**config.mk**
```make
export PLATFORM = ihp-sg13g2
export DESIGN_NAME = flag_unit_flat
export DESIGN_NICKNAME = d
export VERILOG_FILES = /design/src/rtl/cpu_pkg.sv /design/src/rtl/flag_unit_if.sv /design/src/rtl/flag_stack.sv /design/src/rtl/flag_unit.sv /design/src/flat_wrapper.sv
export SDC_FILE = /design/constraint.sdc
export NUM_CORES = 1
export LEC_CHECK = 0
export BUFFER_PORTS_ARGS = -buffer_cell sg13g2_buf_2
export CAP_MARGIN = 15
export CORE_MARGIN = 24
export CORE_UTILIZATION = 57
export CTS_CLUSTER_DIAMETER = 50
export DETAILED_ROUTE_END_ITERATION = 10
export PLACE_DENSITY = 0.87
export SYNTH_ARGS = -nofsm -noshare
export SYNTH_HDL_FRONTEND = slang
export SYNTH_SLANG_ARGS = --single-unit
```
**constraint.sdc**
```tcl
create_clock -name clk -period 1.7 [get_ports clk]
set_clock_uncertainty 0.2 [all_clocks]
set_input_delay 0.17 -clock clk [delete_from_list [all_inputs] [get_ports clk]]
set_output_delay 0.17 -clock clk [all_outputs]
set_load 0.01 [all_outputs]
```
**src/rtl/cpu_pkg.sv**
```systemverilog
// Shared CPU definitions for the flag/branch path.
//   - Flag bit positions inside a status word {V,E,N,C,Z} (bit0 = Z).
//   - 4-bit branch condition codes.
//   - eval_cond(): pure branch resolution against a flag word.
package cpu_pkg;

  localparam int FLAG_W = 5;

  localparam int FLAG_Z = 0;
  localparam int FLAG_C = 1;  // borrow after SUB
  localparam int FLAG_N = 2;
  localparam int FLAG_E = 3;
  localparam int FLAG_V = 4;

  typedef enum logic [3:0] {
    COND_AL = 4'd0,
    COND_EQ = 4'd1,
    COND_NE = 4'd2,
    COND_CS = 4'd3,
    COND_CC = 4'd4,
    COND_MI = 4'd5,
    COND_PL = 4'd6,
    COND_VS = 4'd7,
    COND_VC = 4'd8,
    COND_EV = 4'd9,
    COND_OD = 4'd10,
    COND_HI = 4'd11,
    COND_LS = 4'd12,
    COND_GE = 4'd13,
    COND_LT = 4'd14,
    COND_GT = 4'd15
  } cond_e;

  function automatic logic eval_cond(input logic [3:0] cond,
                                     input logic [FLAG_W-1:0] f);
    logic z, c, n, e, v;
    logic res;
    z   = f[FLAG_Z];
    c   = f[FLAG_C];
    n   = f[FLAG_N];
    e   = f[FLAG_E];
    v   = f[FLAG_V];
    res = 1'b0;
    case (cond)
      COND_AL: res = 1'b1;
      COND_EQ: res = z;
      COND_NE: res = ~z;
      COND_CS: res = c;
      COND_CC: res = ~c;
      COND_MI: res = n;
      COND_PL: res = ~n;
      COND_VS: res = v;
      COND_VC: res = ~v;
      COND_EV: res = e;
      COND_OD: res = ~e;
      COND_HI: res = ~c & ~z;
      COND_LS: res = c | z;
      COND_GE: res = n ~^ v;
      COND_LT: res = n ^ v;
      COND_GT: res = ~z & (n ~^ v);
      default: res = 1'b0;
    endcase
    return res;
  endfunction

endpackage

```
**src/rtl/flag_unit_if.sv**
```systemverilog
// Bus between the CPU core (master) and flag_unit (slave).
//   master drives: alu_f* flags, flag_we, cond/cond_valid, push/pop
//   slave drives : flags, take/take_valid, stack_full/empty/err
interface flag_unit_if;
  import cpu_pkg::*;

  logic              alu_fz;
  logic              alu_fc;
  logic              alu_fn;
  logic              alu_fe;
  logic              alu_fv;
  logic              flag_we;
  logic [3:0]        cond;
  logic              cond_valid;
  logic              push;
  logic              pop;
  logic [FLAG_W-1:0] flags;
  logic              take;
  logic              take_valid;
  logic              stack_full;
  logic              stack_empty;
  logic              stack_err;

  modport master (
    output alu_fz, alu_fc, alu_fn, alu_fe, alu_fv, flag_we,
    output cond, cond_valid, push, pop,
    input  flags, take, take_valid, stack_full, stack_empty, stack_err
  );

  modport slave (
    input  alu_fz, alu_fc, alu_fn, alu_fe, alu_fv, flag_we,
    input  cond, cond_valid, push, pop,
    output flags, take, take_valid, stack_full, stack_empty, stack_err
  );

endinterface

```
**src/rtl/flag_stack.sv**
```systemverilog
// LIFO of saved flag words used on interrupt entry/exit.
//   i_push/i_pop : requested operations (both at once is illegal)
//   i_wdata      : word saved on a legal push
//   o_rdata      : top-of-stack word (valid when o_pop_ok)
//   o_pop_ok     : a legal pop happens this cycle (combinational)
//   o_full/o_empty : registered occupancy, derived from the pointer
//   o_err        : one-cycle pulse after an illegal op (push-full,
//                  pop-empty, push+pop); illegal ops change nothing
// STACK_DEPTH must be a power of two, >= 2.
module flag_stack
  import cpu_pkg::*;
#(
  parameter int STACK_DEPTH = 4
) (
  input  logic              clk,
  input  logic              rst_n,
  input  logic              i_push,
  input  logic              i_pop,
  input  logic [FLAG_W-1:0] i_wdata,
  output logic [FLAG_W-1:0] o_rdata,
  output logic              o_pop_ok,
  output logic              o_full,
  output logic              o_empty,
  output logic              o_err
);

  localparam int AW = $clog2(STACK_DEPTH);
  localparam int PW = AW + 1;  // one extra bit so "full" is representable
  localparam logic [PW-1:0] FULL_CNT = PW'(STACK_DEPTH);

  logic [FLAG_W-1:0] r_mem [STACK_DEPTH];
  logic [PW-1:0]     r_sp;
  logic              r_full;
  logic              r_empty;
  logic              r_err;

  logic [PW-1:0]     w_sp_next;
  logic [AW-1:0]     w_top_idx;
  logic              w_do_push;
  logic              w_do_pop;
  logic              w_err;

  // NOTE: every signal written here gets a default first, so no path
  // leaves it unassigned and no latch is inferred.
  always_comb begin
    w_do_push = 1'b0;
    w_do_pop  = 1'b0;
    w_err     = 1'b0;
    w_sp_next = r_sp;
    if (i_push && i_pop) begin
      w_err = 1'b1;
    end else if (i_push) begin
      if (r_full) w_err = 1'b1;
      else        w_do_push = 1'b1;
    end else if (i_pop) begin
      if (r_empty) w_err = 1'b1;
      else         w_do_pop = 1'b1;
    end
    if (w_do_push)     w_sp_next = r_sp + PW'(1);
    else if (w_do_pop) w_sp_next = r_sp - PW'(1);
  end

  assign w_top_idx = r_sp[AW-1:0] - AW'(1);
  assign o_rdata   = r_mem[w_top_idx];
  assign o_pop_ok  = w_do_pop;
  assign o_full    = r_full;
  assign o_empty   = r_empty;
  assign o_err     = r_err;

  always_ff @(posedge clk or negedge rst_n) begin
    if (!rst_n) begin
      r_sp    <= '0;
      r_full  <= 1'b0;
      r_empty <= 1'b1;
      r_err   <= 1'b0;
    end else begin
      r_sp    <= w_sp_next;
      r_full  <= (w_sp_next == FULL_CNT);
      r_empty <= (w_sp_next == '0);
      r_err   <= w_err;
    end
  end

  // NOTE: storage is deliberately not reset; the pointer alone defines
  // which words are meaningful, and an unreset array maps to plain RAM.
  always_ff @(posedge clk) begin
    if (w_do_push) r_mem[r_sp[AW-1:0]] <= i_wdata;
  end

endmodule

```
**src/rtl/flag_unit.sv**
```systemverilog
// Architectural status register and branch resolver.
//   clk, rst_n : clock (rising edge), async active-low reset
//   bus        : flag_unit_if.slave
//     alu_f*/flag_we  -> latch ALU flags into the status register
//     cond/cond_valid -> registered take/take_valid one cycle later
//     push/pop        -> save/restore flags via flag_stack
// The "effective" flags seen by conditions and pushes bypass a same-
// cycle flag_we; a legal pop wins over flag_we and becomes visible on
// the next cycle.
module flag_unit
  import cpu_pkg::*;
#(
  parameter int STACK_DEPTH = 4
) (
  input  logic      clk,
  input  logic      rst_n,
  flag_unit_if.slave bus
);

  logic [FLAG_W-1:0] r_flags;
  logic              r_take;
  logic              r_take_valid;

  logic [FLAG_W-1:0] w_alu_flags;
  logic [FLAG_W-1:0] w_eff;
  logic [FLAG_W-1:0] w_stack_rdata;
  logic              w_pop_ok;

  assign w_alu_flags = {bus.alu_fv, bus.alu_fe, bus.alu_fn, bus.alu_fc, bus.alu_fz};
  assign w_eff       = bus.flag_we ? w_alu_flags : r_flags;

  flag_stack #(
    .STACK_DEPTH(STACK_DEPTH)
  ) u_stack (
    .clk      (clk),
    .rst_n    (rst_n),
    .i_push   (bus.push),
    .i_pop    (bus.pop),
    .i_wdata  (w_eff),
    .o_rdata  (w_stack_rdata),
    .o_pop_ok (w_pop_ok),
    .o_full   (bus.stack_full),
    .o_empty  (bus.stack_empty),
    .o_err    (bus.stack_err)
  );

  // NOTE: non-blocking assignments so every register samples the
  // pre-edge values; the condition therefore sees the pre-pop flags.
  always_ff @(posedge clk or negedge rst_n) begin
    if (!rst_n) begin
      r_flags      <= '0;
      r_take       <= 1'b0;
      r_take_valid <= 1'b0;
    end else begin
      if (w_pop_ok)         r_flags <= w_stack_rdata;
      else if (bus.flag_we) r_flags <= w_alu_flags;
      r_take_valid <= bus.cond_valid;
      if (bus.cond_valid) r_take <= eval_cond(bus.cond, w_eff);
    end
  end

  assign bus.flags      = r_flags;
  assign bus.take       = r_take;
  assign bus.take_valid = r_take_valid;

endmodule
```
**src/flat_wrapper.sv**
```systemverilog
// flat-port wrapper written by rule: the top's interface ports become plain ports
module flag_unit_flat import cpu_pkg::*;
#(
  parameter int STACK_DEPTH = 4
)
  (clk, rst_n, bus_alu_fz, bus_alu_fc, bus_alu_fn, bus_alu_fe, bus_alu_fv, bus_flag_we, bus_cond, bus_cond_valid, bus_push, bus_pop, bus_flags, bus_take, bus_take_valid, bus_stack_full, bus_stack_empty, bus_stack_err);
  flag_unit_if bus_i ();
  input  logic clk;
  input  logic rst_n;
  input wire logic [$bits(bus_i.alu_fz)-1:0] bus_alu_fz;
  input wire logic [$bits(bus_i.alu_fc)-1:0] bus_alu_fc;
  input wire logic [$bits(bus_i.alu_fn)-1:0] bus_alu_fn;
  input wire logic [$bits(bus_i.alu_fe)-1:0] bus_alu_fe;
  input wire logic [$bits(bus_i.alu_fv)-1:0] bus_alu_fv;
  input wire logic [$bits(bus_i.flag_we)-1:0] bus_flag_we;
  input wire logic [$bits(bus_i.cond)-1:0] bus_cond;
  input wire logic [$bits(bus_i.cond_valid)-1:0] bus_cond_valid;
  input wire logic [$bits(bus_i.push)-1:0] bus_push;
  input wire logic [$bits(bus_i.pop)-1:0] bus_pop;
  output wire logic [$bits(bus_i.flags)-1:0] bus_flags;
  output wire logic [$bits(bus_i.take)-1:0] bus_take;
  output wire logic [$bits(bus_i.take_valid)-1:0] bus_take_valid;
  output wire logic [$bits(bus_i.stack_full)-1:0] bus_stack_full;
  output wire logic [$bits(bus_i.stack_empty)-1:0] bus_stack_empty;
  output wire logic [$bits(bus_i.stack_err)-1:0] bus_stack_err;
  assign bus_i.alu_fz = bus_alu_fz;
  assign bus_i.alu_fc = bus_alu_fc;
  assign bus_i.alu_fn = bus_alu_fn;
  assign bus_i.alu_fe = bus_alu_fe;
  assign bus_i.alu_fv = bus_alu_fv;
  assign bus_i.flag_we = bus_flag_we;
  assign bus_i.cond = bus_cond;
  assign bus_i.cond_valid = bus_cond_valid;
  assign bus_i.push = bus_push;
  assign bus_i.pop = bus_pop;
  assign bus_flags = bus_i.flags;
  assign bus_take = bus_i.take;
  assign bus_take_valid = bus_i.take_valid;
  assign bus_stack_full = bus_i.stack_full;
  assign bus_stack_empty = bus_i.stack_empty;
  assign bus_stack_err = bus_i.stack_err;
  flag_unit #(.STACK_DEPTH(STACK_DEPTH)) u_core (.clk(clk), .rst_n(rst_n), .bus(bus_i));
endmodule
```
Yosys cells after proc, flatten, opt, wreduce, memory -nomap -nowiden

Memories as Yosys holds them, arrays and structs flattened.
Index checks and enable logic that the tools add are counted.

Muxes and demuxes: 19
Reductions and logical operators: 3
Add/subtract/negate cells: 3
Bitwise logic cells: 10
Equality and inequality tests: 16

Operators by type and width:

| operator                                             | number |
|---|---|
| equality test 4 bit (second input constant)          | 8 |
| equality test 4 x 3 -> 1 bit (second input constant) | 4 |
| case mux 1 bit (16 select lines)                     | 1 |
| 2-to-1 mux 1 bit                                     | 14 |
| 2-to-1 mux 5 bit                                     | 2 |
| equality test 4 x 2 -> 1 bit (second input constant) | 2 |
| 2-to-1 mux 3 bit                                     | 2 |
| inverter 1 bit                                       | 5 |
| equality test 4 x 1 -> 1 bit (second input constant) | 1 |
| logical NOT 4 bit                                    | 1 |
| adder 3 x 1 -> 3 bit (second input constant)         | 1 |
| equality test 3 bit (second input constant)          | 1 |
| logical NOT 3 bit                                    | 1 |
| subtractor 3 x 1 -> 3 bit (second input constant)    | 1 |
| bitwise AND 1 bit                                    | 2 |
| subtractor 2 x 1 -> 2 bit (second input constant)    | 1 |
| logical AND 1 bit                                    | 1 |
| bitwise OR 1 bit                                     | 1 |
| XNOR 1 bit                                           | 1 |
| XOR 1 bit                                            | 1 |

Output and inout port bits: 10
Logic and storage cells: 59
Bits in writable memories: 20
Register bits: 13
Memories: 1
Bits of input ports: 15

Memories:

| name                 | depth | bits a word | read ports | clocked after memory_dff | wr ports | RTL line         | source |
|---|---|---|---|---|---|---|---|
| u_core.u_stack.r_mem | 4     | 5           | 1          | 0                        | 1        | flag_stack.sv:31 | `logic [FLAG_W-1:0] r_mem [STACK_DEPTH];` |

Longest topological paths before layout

Gate-level depths: netlist of run 1.

Word-level depth: 7
Depth in mapped cells: 7
Depth with buffers taken out: 6

By module

Synthesis of run 1 repeated with hierarchy kept, for this count alone.

Cells, all modules: 150
Area total of the unflattened synthesis: 3282.2 um2

Modules (own cells, without submodules):

| module     | area each (um2) | cells each | seq. area each (um2) | instances |
|---|---|---|---|---|
| flag_stack | 2217.2          | 89         | 1273.7               | 1 |
| flag_unit  | 1065.0          | 61         | 342.9                | 1 |

Worst setup path after synthesis of run 1

No wires, ideal clock.

Kind: in2reg
Start point: input port bus_push
End point: register u_core.u_stack.r_empty (netlist: u_core.u_stack.o_empty)
Stages: 7
Data required time: 1.379 ns
Arrival: 0.873 ns
Library setup time: 0.121 ns
Buffers on the path: 1
Slack: 0.505 ns
Cells stage by stage: nand3b_1 -> buf_8 -> or3_1 -> and2_1 -> xor2_1 -> inv_2 -> or3_1

Word-level cells in the longest chain between the ends: 5
Elaborated cells on any way between the ends: 8
Those cells by class: 6 x mux; 2 x reduce/logical

RTL lines:

| element                                                      | RTL line                           | source |
|---|---|---|
| start: declaration                                           | flat_wrapper.sv:18                 | `input wire logic [$bits(bus_i.push)-1:0] bus_push;` |
| 2-to-1 mux 1 bit / logical AND 1 bit (equally long branches) | flag_stack.sv:52, flag_stack.sv:50 |  |
| 2-to-1 mux 1 bit                                             | flag_stack.sv:50                   | `if (i_push && i_pop) begin` |
| 2-to-1 mux 3 bit                                             | flag_stack.sv:60                   | `else if (w_do_pop) w_sp_next = r_sp - PW'(1);` |
| 2-to-1 mux 3 bit *                                           | flag_stack.sv:59                   | `if (w_do_push) w_sp_next = r_sp + PW'(1);` |
| named net u_core.u_stack.w_sp_next[2]                        | flag_stack.sv:37                   | `logic [PW-1:0] w_sp_next;` |
| logical NOT 3 bit *                                          | flag_stack.sv:79                   | `r_empty <= (w_sp_next == '0);` |
| end signal: assignment                                       | flag_stack.sv:79                   |  |
| end: declaration                                             | flag_stack.sv:34                   | `logic r_empty;` |

The timed path passes the listed nets; every way through them passes the cells marked *.
A chain may end at the register's enable or synchronous reset.

Worst setup path in the final report of run 1

Start point: input port bus_pop
End point: register u_core.u_stack.r_err (netlist: u_core.u_stack.o_err)

Word-level cells in the longest chain between the ends: 3
Elaborated cells on any way between the ends: 4
Those cells by class: 3 x mux; 1 x reduce/logical

RTL lines:

| element                        | RTL line           | source |
|---|---|---|
| start: declaration             | flat_wrapper.sv:19 | `input wire logic [$bits(bus_i.pop)-1:0] bus_pop;` |
| 2-to-1 mux 1 bit               | flag_stack.sv:55   | `end else if (i_pop) begin` |
| 2-to-1 mux 1 bit               | flag_stack.sv:52   | `end else if (i_push) begin` |
| 2-to-1 mux 1 bit *             | flag_stack.sv:50   |  |
| named net u_core.u_stack.w_err | flag_stack.sv:41   | `logic w_err;` |
| end signal: assignment         | flag_stack.sv:80   | `r_err <= w_err;` |
| end: declaration               | flag_stack.sv:35   | `logic r_err;` |

Marks and branches as above.

==> results of run 1 <==
-- cells in the final DEF, fill, tap and decap left out, drive strengths merged, types with 3 or more instances in the layout --
cell	Yosys	layout
mux2	34	34
nand2	4	4
buf	7	41
nor2	6	6
tiehi	1	20
dlygate4sd3	0	5
nor3	3	3
mux4	7	7
a21oi	4	4
nand2b	3	3
inv	7	14
dfrbpq	33	33
xnor2	4	4
a221oi	3	3
nor2b	5	5
-- worst min-delay path: stages --
cell	delay, ps
sg13g2_buf_2	110
sg13g2_nor4_2	60
sg13g2_a21oi_1	50
sg13g2_nand2b_1	50
-- cells by family after synthesis --
logic type      count (synthesis)  share of synthesized area
other cells                     1                    0.00228
buf+inv                        14                     0.0508
xor+xnor                        5                     0.0228
mux                            41                      0.282
flops                          33                      0.509
simple gates                   33                      0.106
compound gates                  8                     0.0280
-- registers in the layout, indices dropped and copies added, names as in the netlist --
name and flops:
u_core.u_stack.r_mem 20, u_core.u_stack.o_empty 1, u_core.u_stack.o_full 1, u_core.u_stack.r_sp 3, u_core.bus.flags 5, u_core.bus.take 1
u_core.bus.take_valid 1, u_core.u_stack.o_err 1
-- cell type report --
cell class	count	area share
Clock buffer	9	0.0351
Clock inverter	7	0.0102
Inverter	7	0.0107
Multi-Input combinational cell	87	0.374
Sequential cell	33	0.434
Tie cell	20	0.0390
Timing Repair Buffer	37	0.0965
-- repair_timing --
action,CTS,global route
endpoints found under the hold margin,7,0
hold buffers,5,0
gates resized for setup,0,0
-- power groups by stage --
stage	clock network [mW]	logic (mW)	registers, mW
floorplan	0	0.638	1.63
global placement	0	0.754	1.65
detailed placement	0	0.783	1.67
CTS	0.404	0.802	1.66
global route	0.450	0.876	1.69
finish	0.405	0.806	1.67
-- worst paths after layout --
kind / start / end / depth (start not counted)
setup / recovery: bus_pop / u_core.u_stack.o_err / 6
hold / removal: bus_cond[2] / u_core.bus.take / 4
setup reg to reg: u_core.u_stack.o_full / u_core.u_stack.o_err / 4
hold reg to reg: u_core.u_stack.r_mem[3][0] / u_core.u_stack.r_mem[3][0] / 1
max in group asynchronous: rst_n / u_core.bus.flags[2] / 3
min in group asynchronous: rst_n / u_core.bus.take / 2
-- per-layer routing --
layer | share of wire | global-route usage | vias up
Metal5 | 0 | 0 | -
Metal4 | 0.058 | 0.00751 | 0
Metal3 | 0.40 | 0.0761 | 42
Metal2 | 0.54 | 0.150 | 582
Metal1 | - | - | 623
-- through the flow --
stage	instances	hold slack (ps)
2_1_floorplan	154	2.23
3_3_place_gp	179	69.4
3_5_place_dp	179	72.5
4_1_cts	200	37.8
5_1_grt	200	42.6
6_report	200	43.1
==> results summary, run 1 <==
The run finished with clean final reports. The internal power of the cells totals 2.21 mW. The first-pass GRT wire length is 9140 um.

The total of endpoints with negative setup slack in the final report is 0. Summed over all nets, wire length on Metal4 after detailed routing comes to about 340 um. At the end of routability-driven placement, the weighted congestion stood at 0.517. The global routing usage summed across all routing layers came out at 0.0560. For this run, the slowest stage of the critical path takes 380 ps. The total of fill cells in the finished design came out at 240. The remaining antenna violation count after routing is 0. The worst IR drop on VDD is 5.00 mV. The chip height is 123 um.

The detailed-route wire length came out at 5870 um. The final layout net count came out at between 200 and 250. The cell area that synthesis handed to floorplanning was 3180 um^2.

The max capacitance violation total is 0. In the synthesized netlist the dominant register cell turns out to be sg13g2_dfrbpq_1. The critical path contains buffers and inverters numbering 4 combined. The most frequent cell after synthesis is sg13g2_dfrbpq_1. The clock-pin transition on the worst setup and hold timing paths is 50 ps. The via count of the first global-routing pass is 1279. The commonest cells after synthesis are sg13g2_dfrbpq_1, sg13g2_mux2_1, sg13g2_mux2_2, sg13g2_mux4_1, sg13g2_inv_1.

The growth of design area from synthesis to finish is 17.1%. For this design the ratio of total power to cell area is 773 nW/um^2. Data arrives at the worst endpoint at around 1500 ps. The horizontal die dimension came out at 123 um.

Using the TritonRoute via totals, the vias-per-cell ratio works out to 6.24. The period utilization came out at 0.947. The total CTS buffers came out at 9.

Buffers placed on the I/O ports in this run total 24. Ranked by total cell area, the synthesized netlist is headed by sg13g2_dfrbpq_1, sg13g2_mux2_1, sg13g2_mux4_1, sg13g2_mux2_2, sg13g2_buf_8. Once detailed placement completed, the half-perimeter wirelength came to approximately 4200 um. The post-placement worst setup slack is 275 ps. The final hold violation count came to 0. Clock tree synthesis selected as its root buffer the cell sg13g2_buf_4.

The total via count in the routed design came out at ~1.2k. The post-synthesis register bit count came out at 33. The count of distinct cell types in the synthesized netlist is 30. The pin count of the biggest net entering global routing came out at 9. In this run the number of H-tree levels came out at 3. The reg-to-reg setup timing slack came out at 240 ps. The first TritonRoute pass finished after 4 iterations.

Timing would allow up to around 620 MHz. The number of buffers between clock root and the deepest sink came out at 2. The worst setup path is captured at a register. The total number of placement rows is 19. The critical path class is in2reg. The number of max-fanout violations in the final report is 0.

The share of the Yosys chip area taken by registers is 0.509. The post-route cell area is 3720 um^2. In the detailed route, the total length drawn on Metal3 is between 2000 and 2500 um. The remaining max-slew budget at the tightest pin is 0.902.

The combined area of the multi-input logic cells is 1390 um^2. The fraction of synthesized cell area taken by the top area cell type is 0.509. The repair_antennas step left the layout with diodes totalling 0. The total number of clock tree sinks came out at 33. The core outline area is 5340 um^2.

The switching power of the nets is around 0.67 mW. The TritonCTS clock tree is built. The post-route core utilization is 0.697.

Of the cells placed in the final design, the portion with a size suffix greater than 1 is 0.230. For this run, design rule violations remaining after detail routing come to 0. The total routed wire length on the Metal2 layer is approximately 3200 um. For this run, the number of Yosys warnings is 1. The number of design-rule violations left by the first detailed-router iteration is 116. Among cell families on the critical path, the largest total delay comes from buffers and inverters. The total number of tap cells is 0. Dividing the detail-routed wire length by the instance count gives around 29 um. The die covers 15100 um^2.

Clock latency on the worst-skew pair, taken at its later pin, is 220 ps. By instance count, the cell type seen most on the critical path is sg13g2_dlygate4sd3_1. The placed instance area came out at 3470 um^2. The final period demand of the worst path came out at 1610 ps. The number of slew-limit violations in the final report is 0. The worst setup margin is 89.8 ps. The clock network power share is 0.141. The starting utilization of the core area came out at 0.595. Among all stages on the critical path, the largest delay is contributed by sg13g2_dlygate4sd3_1.

The sequential cell area in the final layout came out at roughly 1600 um^2. The maximum fanout along the worst path is 4. Traced cell by cell, the critical path runs through dlygate4sd3_1 > buf_2 > a21oi_1 > dlygate4sd3_1 > a21oi_1 > dlygate4sd3_1.

The transition time of the tightest slew-check pin came out at 245 ps. Of all cell types, the one taking the most synthesized area is sg13g2_dfrbpq_1. The design draws ~2.9 mW.

Setup repair after global routing left no endpoint under its margin. The fraction of power spent switching nets came out at 0.233. The sum of negative setup slack came out at 0 ps. The number of antenna violations at the first check in global routing is 0. The startpoint type of the worst setup path is a primary input. Of the total power, combinational logic draws 0.280. The number of cells produced by synthesis came out at 135. The leftover overflow at the end of global routing is 0. The share of total power dissipated in sequential elements is 0.579. The data required time of the critical path came out at 1600 ps.

The number of primary I/O pins came out at 25. The mean instance size in the synthesized netlist came out at ~24 um^2. In this run the static leakage power is 126 nW.

The path class of the tightest hold or removal check is in2reg. The number of post-CTS setup repair buffers is 0.
Power figures use the tool's default switching activity.
==> run 2, diff against run 1 <==
--- a/config.mk
+++ b/config.mk
@@ -8,10 +8,10 @@
 export BUFFER_PORTS_ARGS = -buffer_cell sg13g2_buf_2
 export CAP_MARGIN = 15
 export CORE_MARGIN = 24
-export CORE_UTILIZATION = 57
+export CORE_UTILIZATION = 59
 export CTS_CLUSTER_DIAMETER = 50
 export DETAILED_ROUTE_END_ITERATION = 10
-export PLACE_DENSITY = 0.87
+export PLACE_DENSITY = 0.89
 export SYNTH_ARGS = -nofsm -noshare
 export SYNTH_HDL_FRONTEND = slang
 export SYNTH_SLANG_ARGS = --single-unit
==> constraint.sdc (replaced) <==
create_clock -name clk -period 1.9 [get_ports clk]
set_clock_uncertainty 0.2 [all_clocks]
set_input_delay 0.38 -clock clk [delete_from_list [all_inputs] [get_ports clk]]
set_output_delay 0.38 -clock clk [all_outputs]
set_load 0.01 [all_outputs]
==> run 2 against run 1 <==
Net effect: via count down 7.7%; critical path type unchanged; count of clock-buffer cells in the layout unchanged; highest routed layer unchanged; sequential power down 11%; design area down 2.4%; sequential cell count unchanged; cell count down 3.0%; hold slack better by 20 ps; sequential share of layout area up 1.1 points; non-clock buffer count down 6.
==> results summary, run 2 (synthesis gave the netlist of run 1 again) <==
The data required time of the critical path came out at 1800 ps (+200 ps). The share of total power in combinational logic is 0.270 (-0.010). The number of slew-limit violations in the final report came out at 0 (unchanged). The number of placed cells counting well taps is 178 (-0.56%). The number of post-CTS setup repair buffers is 0 (unchanged).

The flip-flop count of the largest register, all copies and words added came to 20 (unchanged). Timing would allow up to 682 MHz. The mean number of vias per cell came to 5.93 (-4.8%). The detailed-router iteration count before antenna repair came out at 4 (unchanged). The max capacitance violation total is 0 (unchanged). The final non-filler cell total came out at 194 (-3.0%). The final hold violation count is 0 (unchanged). The chip height was 121 um (-1.0%). The placed instance area came to 3470 um^2 (-0.21%). The global routing usage summed across all routing layers came out at 0.0494 (-0.00660). The number of port buffers came to 24 (unchanged). The power per standard cell area was 692 nW/um^2 (-10%).

TritonCTS built the clock tree. The root buffer selected by CTS is sg13g2_buf_4. STA classifies the critical path startpoint as a primary input. The critical path class is in2reg. The starting utilization of the core area is 0.640 (+0.0454).

The fraction of power spent switching nets is 0.220 (-0.0131). The post-route cell area is 3630 um^2 (-2.4%). The part of the power in registers is 0.591 (+0.012). The growth of design area from synthesis to finish came out at 14.3%. The hold buffer count at CTS came to 0 (-5). The delay contributed by the slowest stage of the critical path came out at 240 ps (-140 ps). Traced cell by cell, the critical path runs through buf_2 > buf_2 > mux2_2 > o21ai_1 > a221oi_1 > a221oi_1 > nand2b_1. The total CTS buffers is 9 (unchanged). The worst setup path is captured at a register. The routability-driven placement congestion ratio came to 0.516 (-0.19%).

The cell family contributing the most delay on the critical path is compound AO/OA/AOI/OAI gates. The remaining antenna violation count after routing came out at 0 (unchanged). The post-route core utilization is 0.732 (+0.0353). The clock network power share came out at 0.139 (-0.002).

The total number of placement rows was 18 (-1). The final layout net count came to 204 (-2.9%). In the layout the commonest cells are sg13g2_dfrbpq_1, sg13g2_mux2_1, sg13g2_buf_2. The worst setup margin is 433 ps (+343 ps).

The static leakage power came out at 111 nW (-12%). The count of buffering cells on the critical path with inverters included came out at 2 (-2). The via count of the first global-routing pass was 1182 (-7.6%). The cell-internal power was 1.96 mW (-11%). The horizontal die dimension was 121 um (-1.0%). The total number of tap cells came out at 0 (unchanged). On the critical path, the stage with the largest delay is an instance of sg13g2_mux2_2. The total number of H-tree levels came out at 3 (unchanged).

The worst-skew pair later-pin latency is 220 ps (about the same). The number of primary I/O pins came out at 25 (unchanged). Setup repair after global routing left no endpoint under its margin. The post-cts sizing count came out at 0 (unchanged). The detailed-route wire length is 5030 um (-14%).

The floorplan die area is 14700 um^2 (-2.1%). The maximum fanout along the worst path was 8 (+4). The post-placement worst setup slack is 260 ps (-14.6 ps).

The remaining max-slew budget at the tightest pin is 0.919 (+0.0168). The run finished with clean final reports. The endpoint arrival time on the critical path was 1370 ps (-140 ps). The DRC violations left is 0 (unchanged). The most common library cell in the layout ignoring fill and taps is sg13g2_dfrbpq_1.

The detailed-routed wire length on Metal3 is 2250 um (-4.5%). The first-pass GRT wire length is 7740 um (-15%). The worst IR drop on VDD came out at 2.50 mV (-50%). The number of buffers between clock root and the deepest sink came to 2 (unchanged). The transition time of the tightest slew-check pin is 203 ps (-42.2 ps). The detailed placement HPWL came out at 3970 um (-5.2%). The sum of negative setup slack came out at 0 ps (unchanged). The number of design-rule violations left by the first detailed-router iteration is 109 (-6.0%). The pin count of the biggest net entering global routing is 9 (unchanged). The total via count in the routed design is 1151 (-7.7%). The per-cell routed wire length is 25.9 um (-12%). The final period demand of the worst path is about 1500 ps.

The total routed wire length on the Metal2 layer came out at 2700 um (-15%). The overall power consumption is 2.51 mW (-13%). The worst hold slack across all endpoints is 62.9 ps (+19.9 ps).

The total number of clock tree sinks came out at 33 (unchanged). The period utilization is 0.772. The core outline area is 4960 um^2 (-7.1%). The total of endpoints with negative setup slack in the final report came out at 0 (unchanged). The switching power of the nets is 0.552 mW (-18%). The number of max-fanout violations in the final report came out at 0 (unchanged). The leftover overflow at the end of global routing came out at 0 (unchanged). The tightest min-delay check is of the in2reg type. The clock-pin transition on the worst setup and hold timing paths came out at 40 ps (about the same). The total length of routed Metal4 wires is 75 um (-78%). The fraction of layout cells with a size suffix above 1 is 0.237 (+0.00711).

The number of diodes added for antenna fixing is 0 (unchanged). The number of antenna violations at the first check in global routing came to 0 (unchanged).
## run 2: cell types whose count changed in the layout (fill, tap and decap cells not counted), sizes merged
cell         previous run  this run
buf                    41        40
dlygate4sd3             5         0
## run 2: worst paths after layout
kind                                            start                          to  slack, ps  depth (start not counted)
setup / recovery                          bus_flag_we             u_core.bus.take        430                          7
hold / removal                         bus_cond_valid       u_core.bus.take_valid         60                          1
setup reg to reg               u_core.u_stack.r_sp[0]      u_core.u_stack.o_empty        590                          5
hold reg to reg            u_core.u_stack.r_mem[1][0]  u_core.u_stack.r_mem[1][0]        120                          1
max in group asynchronous                       rst_n         u_core.bus.flags[1]       1030                          2
min in group asynchronous                       rst_n             u_core.bus.take        200                          1
## run 2: worst register-to-register path, delay by kind of cell (launching register included)
kind / cells / stage delay [ps]
DFF: 1 / 290
and+or+nand+nor: 2 / 240
buffers and inverters: 1 / 220
AOI/OAI and AO/OA: 1 / 120
xor gates and xnor gates: 1 / 110
## run 2: area by class of cell
class | count | area, um^2
flip-flops and latches | 33 | 1620
multi-input cells | 87 | 1390
fillers | 196 | 1330
repair buffers | 31 | 270
tie cells | 20 | 145
clock buffers | 9 | 131
inverters | 7 | 39.9
clock inverters | 7 | 38.1
## run 2: layer usage
layer | vias up | part of all wire | track usage
Metal2 | 516 | 0.54 | 0.126
Metal4 | 0 | 0.015 | 0
Metal1 | 613 | - | -
Metal5 | - | 0 | 0
Metal3 | 22 | 0.45 | 0.0774
## run 2: power groups by stage
stage | clock (mW) | combinational, mW | sequential (mW)
floorplan | 0 | 0.571 | 1.46
finish | 0.349 | 0.679 | 1.49
detailed placement | 0 | 0.676 | 1.50
global route | 0.385 | 0.738 | 1.51
CTS | 0.357 | 0.681 | 1.49
global placement | 0 | 0.657 | 1.49
==> run 3, diff against run 2 <==
--- a/config.mk
+++ b/config.mk
@@ -8,10 +8,10 @@
 export BUFFER_PORTS_ARGS = -buffer_cell sg13g2_buf_2
 export CAP_MARGIN = 15
 export CORE_MARGIN = 24
-export CORE_UTILIZATION = 59
+export CORE_UTILIZATION = 51
 export CTS_CLUSTER_DIAMETER = 50
 export DETAILED_ROUTE_END_ITERATION = 10
-export PLACE_DENSITY = 0.89
+export PLACE_DENSITY = 0.82
 export SYNTH_ARGS = -nofsm -noshare
 export SYNTH_HDL_FRONTEND = slang
 export SYNTH_SLANG_ARGS = --single-unit
==> constraint.sdc (replaced) <==
create_clock -name clk -period 1.3 [get_ports clk]
set_clock_uncertainty 0.2 [all_clocks]
set_input_delay 0.26 -clock clk [delete_from_list [all_inputs] [get_ports clk]]
set_output_delay 0.26 -clock clk [all_outputs]
set_load 0.01 [all_outputs]
==> run 3 against run 2 <==
Net effect: sequential cell count unchanged; clock power increased by 48%; critical path type is now reg2reg; total power increased by 48%; wire length increased by 4.4%; combinational power increased by 55%; highest routed layer unchanged; cell count increased by 7.2%; sequential share of layout area decreased by 1.9 points; global-route usage decreased by 0.24 points; critical path depth decreased by 2; core utilization decreased by 9.4 points.
==> results summary, run 3 (synthesis gave the netlist of run 1 again) <==
The chip height was 127 um (+4.6%). After layout, the minimum clock period comes to 1240 ps. The starting utilization of the core area came out at 0.534 (-0.106). The total via count in the routed design came out at 1198 (+4.1%). The leftover overflow at the end of global routing came out at 0 (unchanged). The total CTS buffers is 9 (unchanged). Of the available clock period, the critical path in the final layout requires 0.955. The critical path class is reg2reg. The total routed wire length on the Metal2 layer was 2950 um (+9.0%).

The total length of routed Metal4 wires was 114 um (+52%). The total of fill cells in the finished design is 278 (+42%). The startpoint type of the worst setup path is a register. The number of diodes added for antenna fixing was 0 (unchanged). Leaving out fill and tap cells, the most frequent cell in the layout is sg13g2_dfrbpq_1. The number of post-CTS setup repair buffers came to 0 (unchanged). The detailed-routed wire length on Metal3 came out at 2190 um (-2.7%). The remaining max-slew budget at the tightest pin is 0.915 (-0.00432). The worst setup margin came out at 59.0 ps (-374 ps). The kind of capture point of the worst setup path is a register.

The static leakage power is 162 nW (+46%). The core outline area came out at 5950 um^2 (+20%). The final layout net count came out at 218 (+6.9%). The worst IR drop on VDD came to 6.56 mV (+160%). The total of endpoints with negative setup slack in the final report is 0 (unchanged). The detailed-router iteration count before antenna repair is 4 (unchanged). Setup repair after global routing left no endpoint under its margin. The max capacitance violation total is 0 (unchanged). The clock-pin transition on the worst setup and hold timing paths came out at 40 ps (about the same). The first-pass GRT wire length came to 8200 um (+5.9%). The via count of the first global-routing pass is 1291 (+9.2%). The power per standard cell area is 982 nW/um^2 (+42%). The number of design-rule violations left by the first detailed-router iteration is 31 (-72%). The number of slew-limit violations in the final report came out at 0 (unchanged). The number of buffers between clock root and the deepest sink is 2 (unchanged). The min-delay analysis places its worst path in the category in2async. The endpoint arrival time on the critical path is 1140 ps (-230 ps).

The routability-driven placement congestion ratio is 0.549 (+6.3%). The maximum fanout along the worst path is 4 (-4). The detailed placement HPWL came out at 4210 um (+6.1%). The post-placement worst setup slack came out at -139 ps (-399 ps).

The horizontal die dimension came out at 127 um (+4.6%). The total number of H-tree levels came out at 3 (unchanged). The worst hold slack across all endpoints is 35.7 ps (-27.2 ps). The per-cell routed wire length was 25.2 um (-2.6%). The number of port buffers is 24 (unchanged).

TritonCTS built the clock tree. The mean number of vias per cell was 5.76 (-2.9%). The number of primary I/O pins is 25 (unchanged). The remaining antenna violation count after routing is 0 (unchanged).

The growth of design area from synthesis to finish came out at 19.5%. The total number of placement rows is 20 (+2). The transition time of the tightest slew-check pin came out at 214 ps (+10.8 ps).

The worst-skew pair later-pin latency came to 220 ps (about the same). The maximum clock frequency came out at about 810 MHz. The total number of clock tree sinks came out at 33 (unchanged). The number of antenna violations at the first check in global routing is 0 (unchanged).

The number of max-fanout violations in the final report is 0 (unchanged). The floorplan die area is 16100 um^2 (+9.4%). The detailed-route wire length is 5250 um (+4.4%).

The post-route core utilization was 0.638 (-0.0940). The run finished with clean final reports. The fraction of layout cells with a size suffix above 1 is 0.245 (+0.00808). The root buffer selected by CTS is sg13g2_buf_4. The total number of tap cells is 0 (unchanged). The library cells used most frequently in the layout, excluding fill and tap cells, are sg13g2_dfrbpq_1, sg13g2_mux2_1, sg13g2_buf_2. The global routing usage summed across all routing layers is 0.0471 (-0.00235). The DRC violations left is 0 (unchanged). The pin count of the biggest net entering global routing is 9 (unchanged). The flip-flop count of the largest register, all copies and words added came to 20 (unchanged).

The final hold violation count is 0 (unchanged). The data required time of the critical path came out at 1200 ps (-600 ps).
## run 3: cell count changes in the layout (fill, tap and decap cells not counted), sizes merged
cell	delta
buf	+13
dlygate4sd3	+1
## run 3: power breakdown
part	internal [mW]	switching, mW
logic	0.652	0.402
clock network	0.269	0.245
registers	1.98	0.179
## run 3: timing repair
| item | 4_1_cts | 5_1_grt |
|---|---|---|
| hold endpoints to repair | 1 | 0 |
| gates resized for setup | 0 | 0 |
| hold buffers | 1 | 0 |
## run 3: cell type report
type,count,area [um^2],area share
Timing Repair Buffer,45,434,0.114
Clock inverter,7,38.1,0.0100
Inverter,7,39.9,0.0105
Tie cell,20,145,0.0382
Clock buffer,9,131,0.0344
Sequential cell,33,1620,0.426
Multi-Input combinational cell,87,1390,0.367
## run 3: per-stage QoR
step / power, mW / TNS [ps] / std cells / area (um^2)
finish: 3.73 / 0 / 208 / 3800
global route: 3.90 / 0 / 208 / 3800
CTS: 3.76 / 0 / 208 / 3800
detailed placement: 3.24 / -1030 / 191 / 3610
global placement: 3.19 / -578 / 191 / 3610
floorplan: 2.97 / 0 / 154 / 3320
## run 3: routing by layer
layer,vias to the layer above,share of wire,GRT usage
Metal1,640,-,-
Metal2,532,0.56,0.126
Metal3,26,0.42,0.0685
Metal4,0,0.022,0.000585
Metal5,-,0,0
## run 3: worst paths after layout
| check | startpoint | end | slack [ps] | cells after the start |
|---|---|---|---|---|
| max in group asynchronous | rst_n | u_core.bus.flags[0] | 660 | 2 |
| setup reg to reg | u_core.bus.flags[4] | u_core.bus.take | 60 | 5 |
| hold reg to reg | u_core.u_stack.o_empty | u_core.u_stack.o_err | 110 | 1 |
| hold / removal | rst_n | u_core.bus.take | 40 | 1 |
| setup / recovery | u_core.bus.flags[4] | u_core.bus.take | 60 | 5 |
| min in group clk | u_core.u_stack.o_empty | u_core.u_stack.o_err | 110 | 1 |
## run 3: critical path, stage by stage, from the launching register on
cell	delay, ps
sg13g2_dfrbpq_1	220
sg13g2_xnor2_1	130
sg13g2_mux2_1	160
sg13g2_nand4_1	120
sg13g2_a221oi_1	190
sg13g2_nand2b_1	110
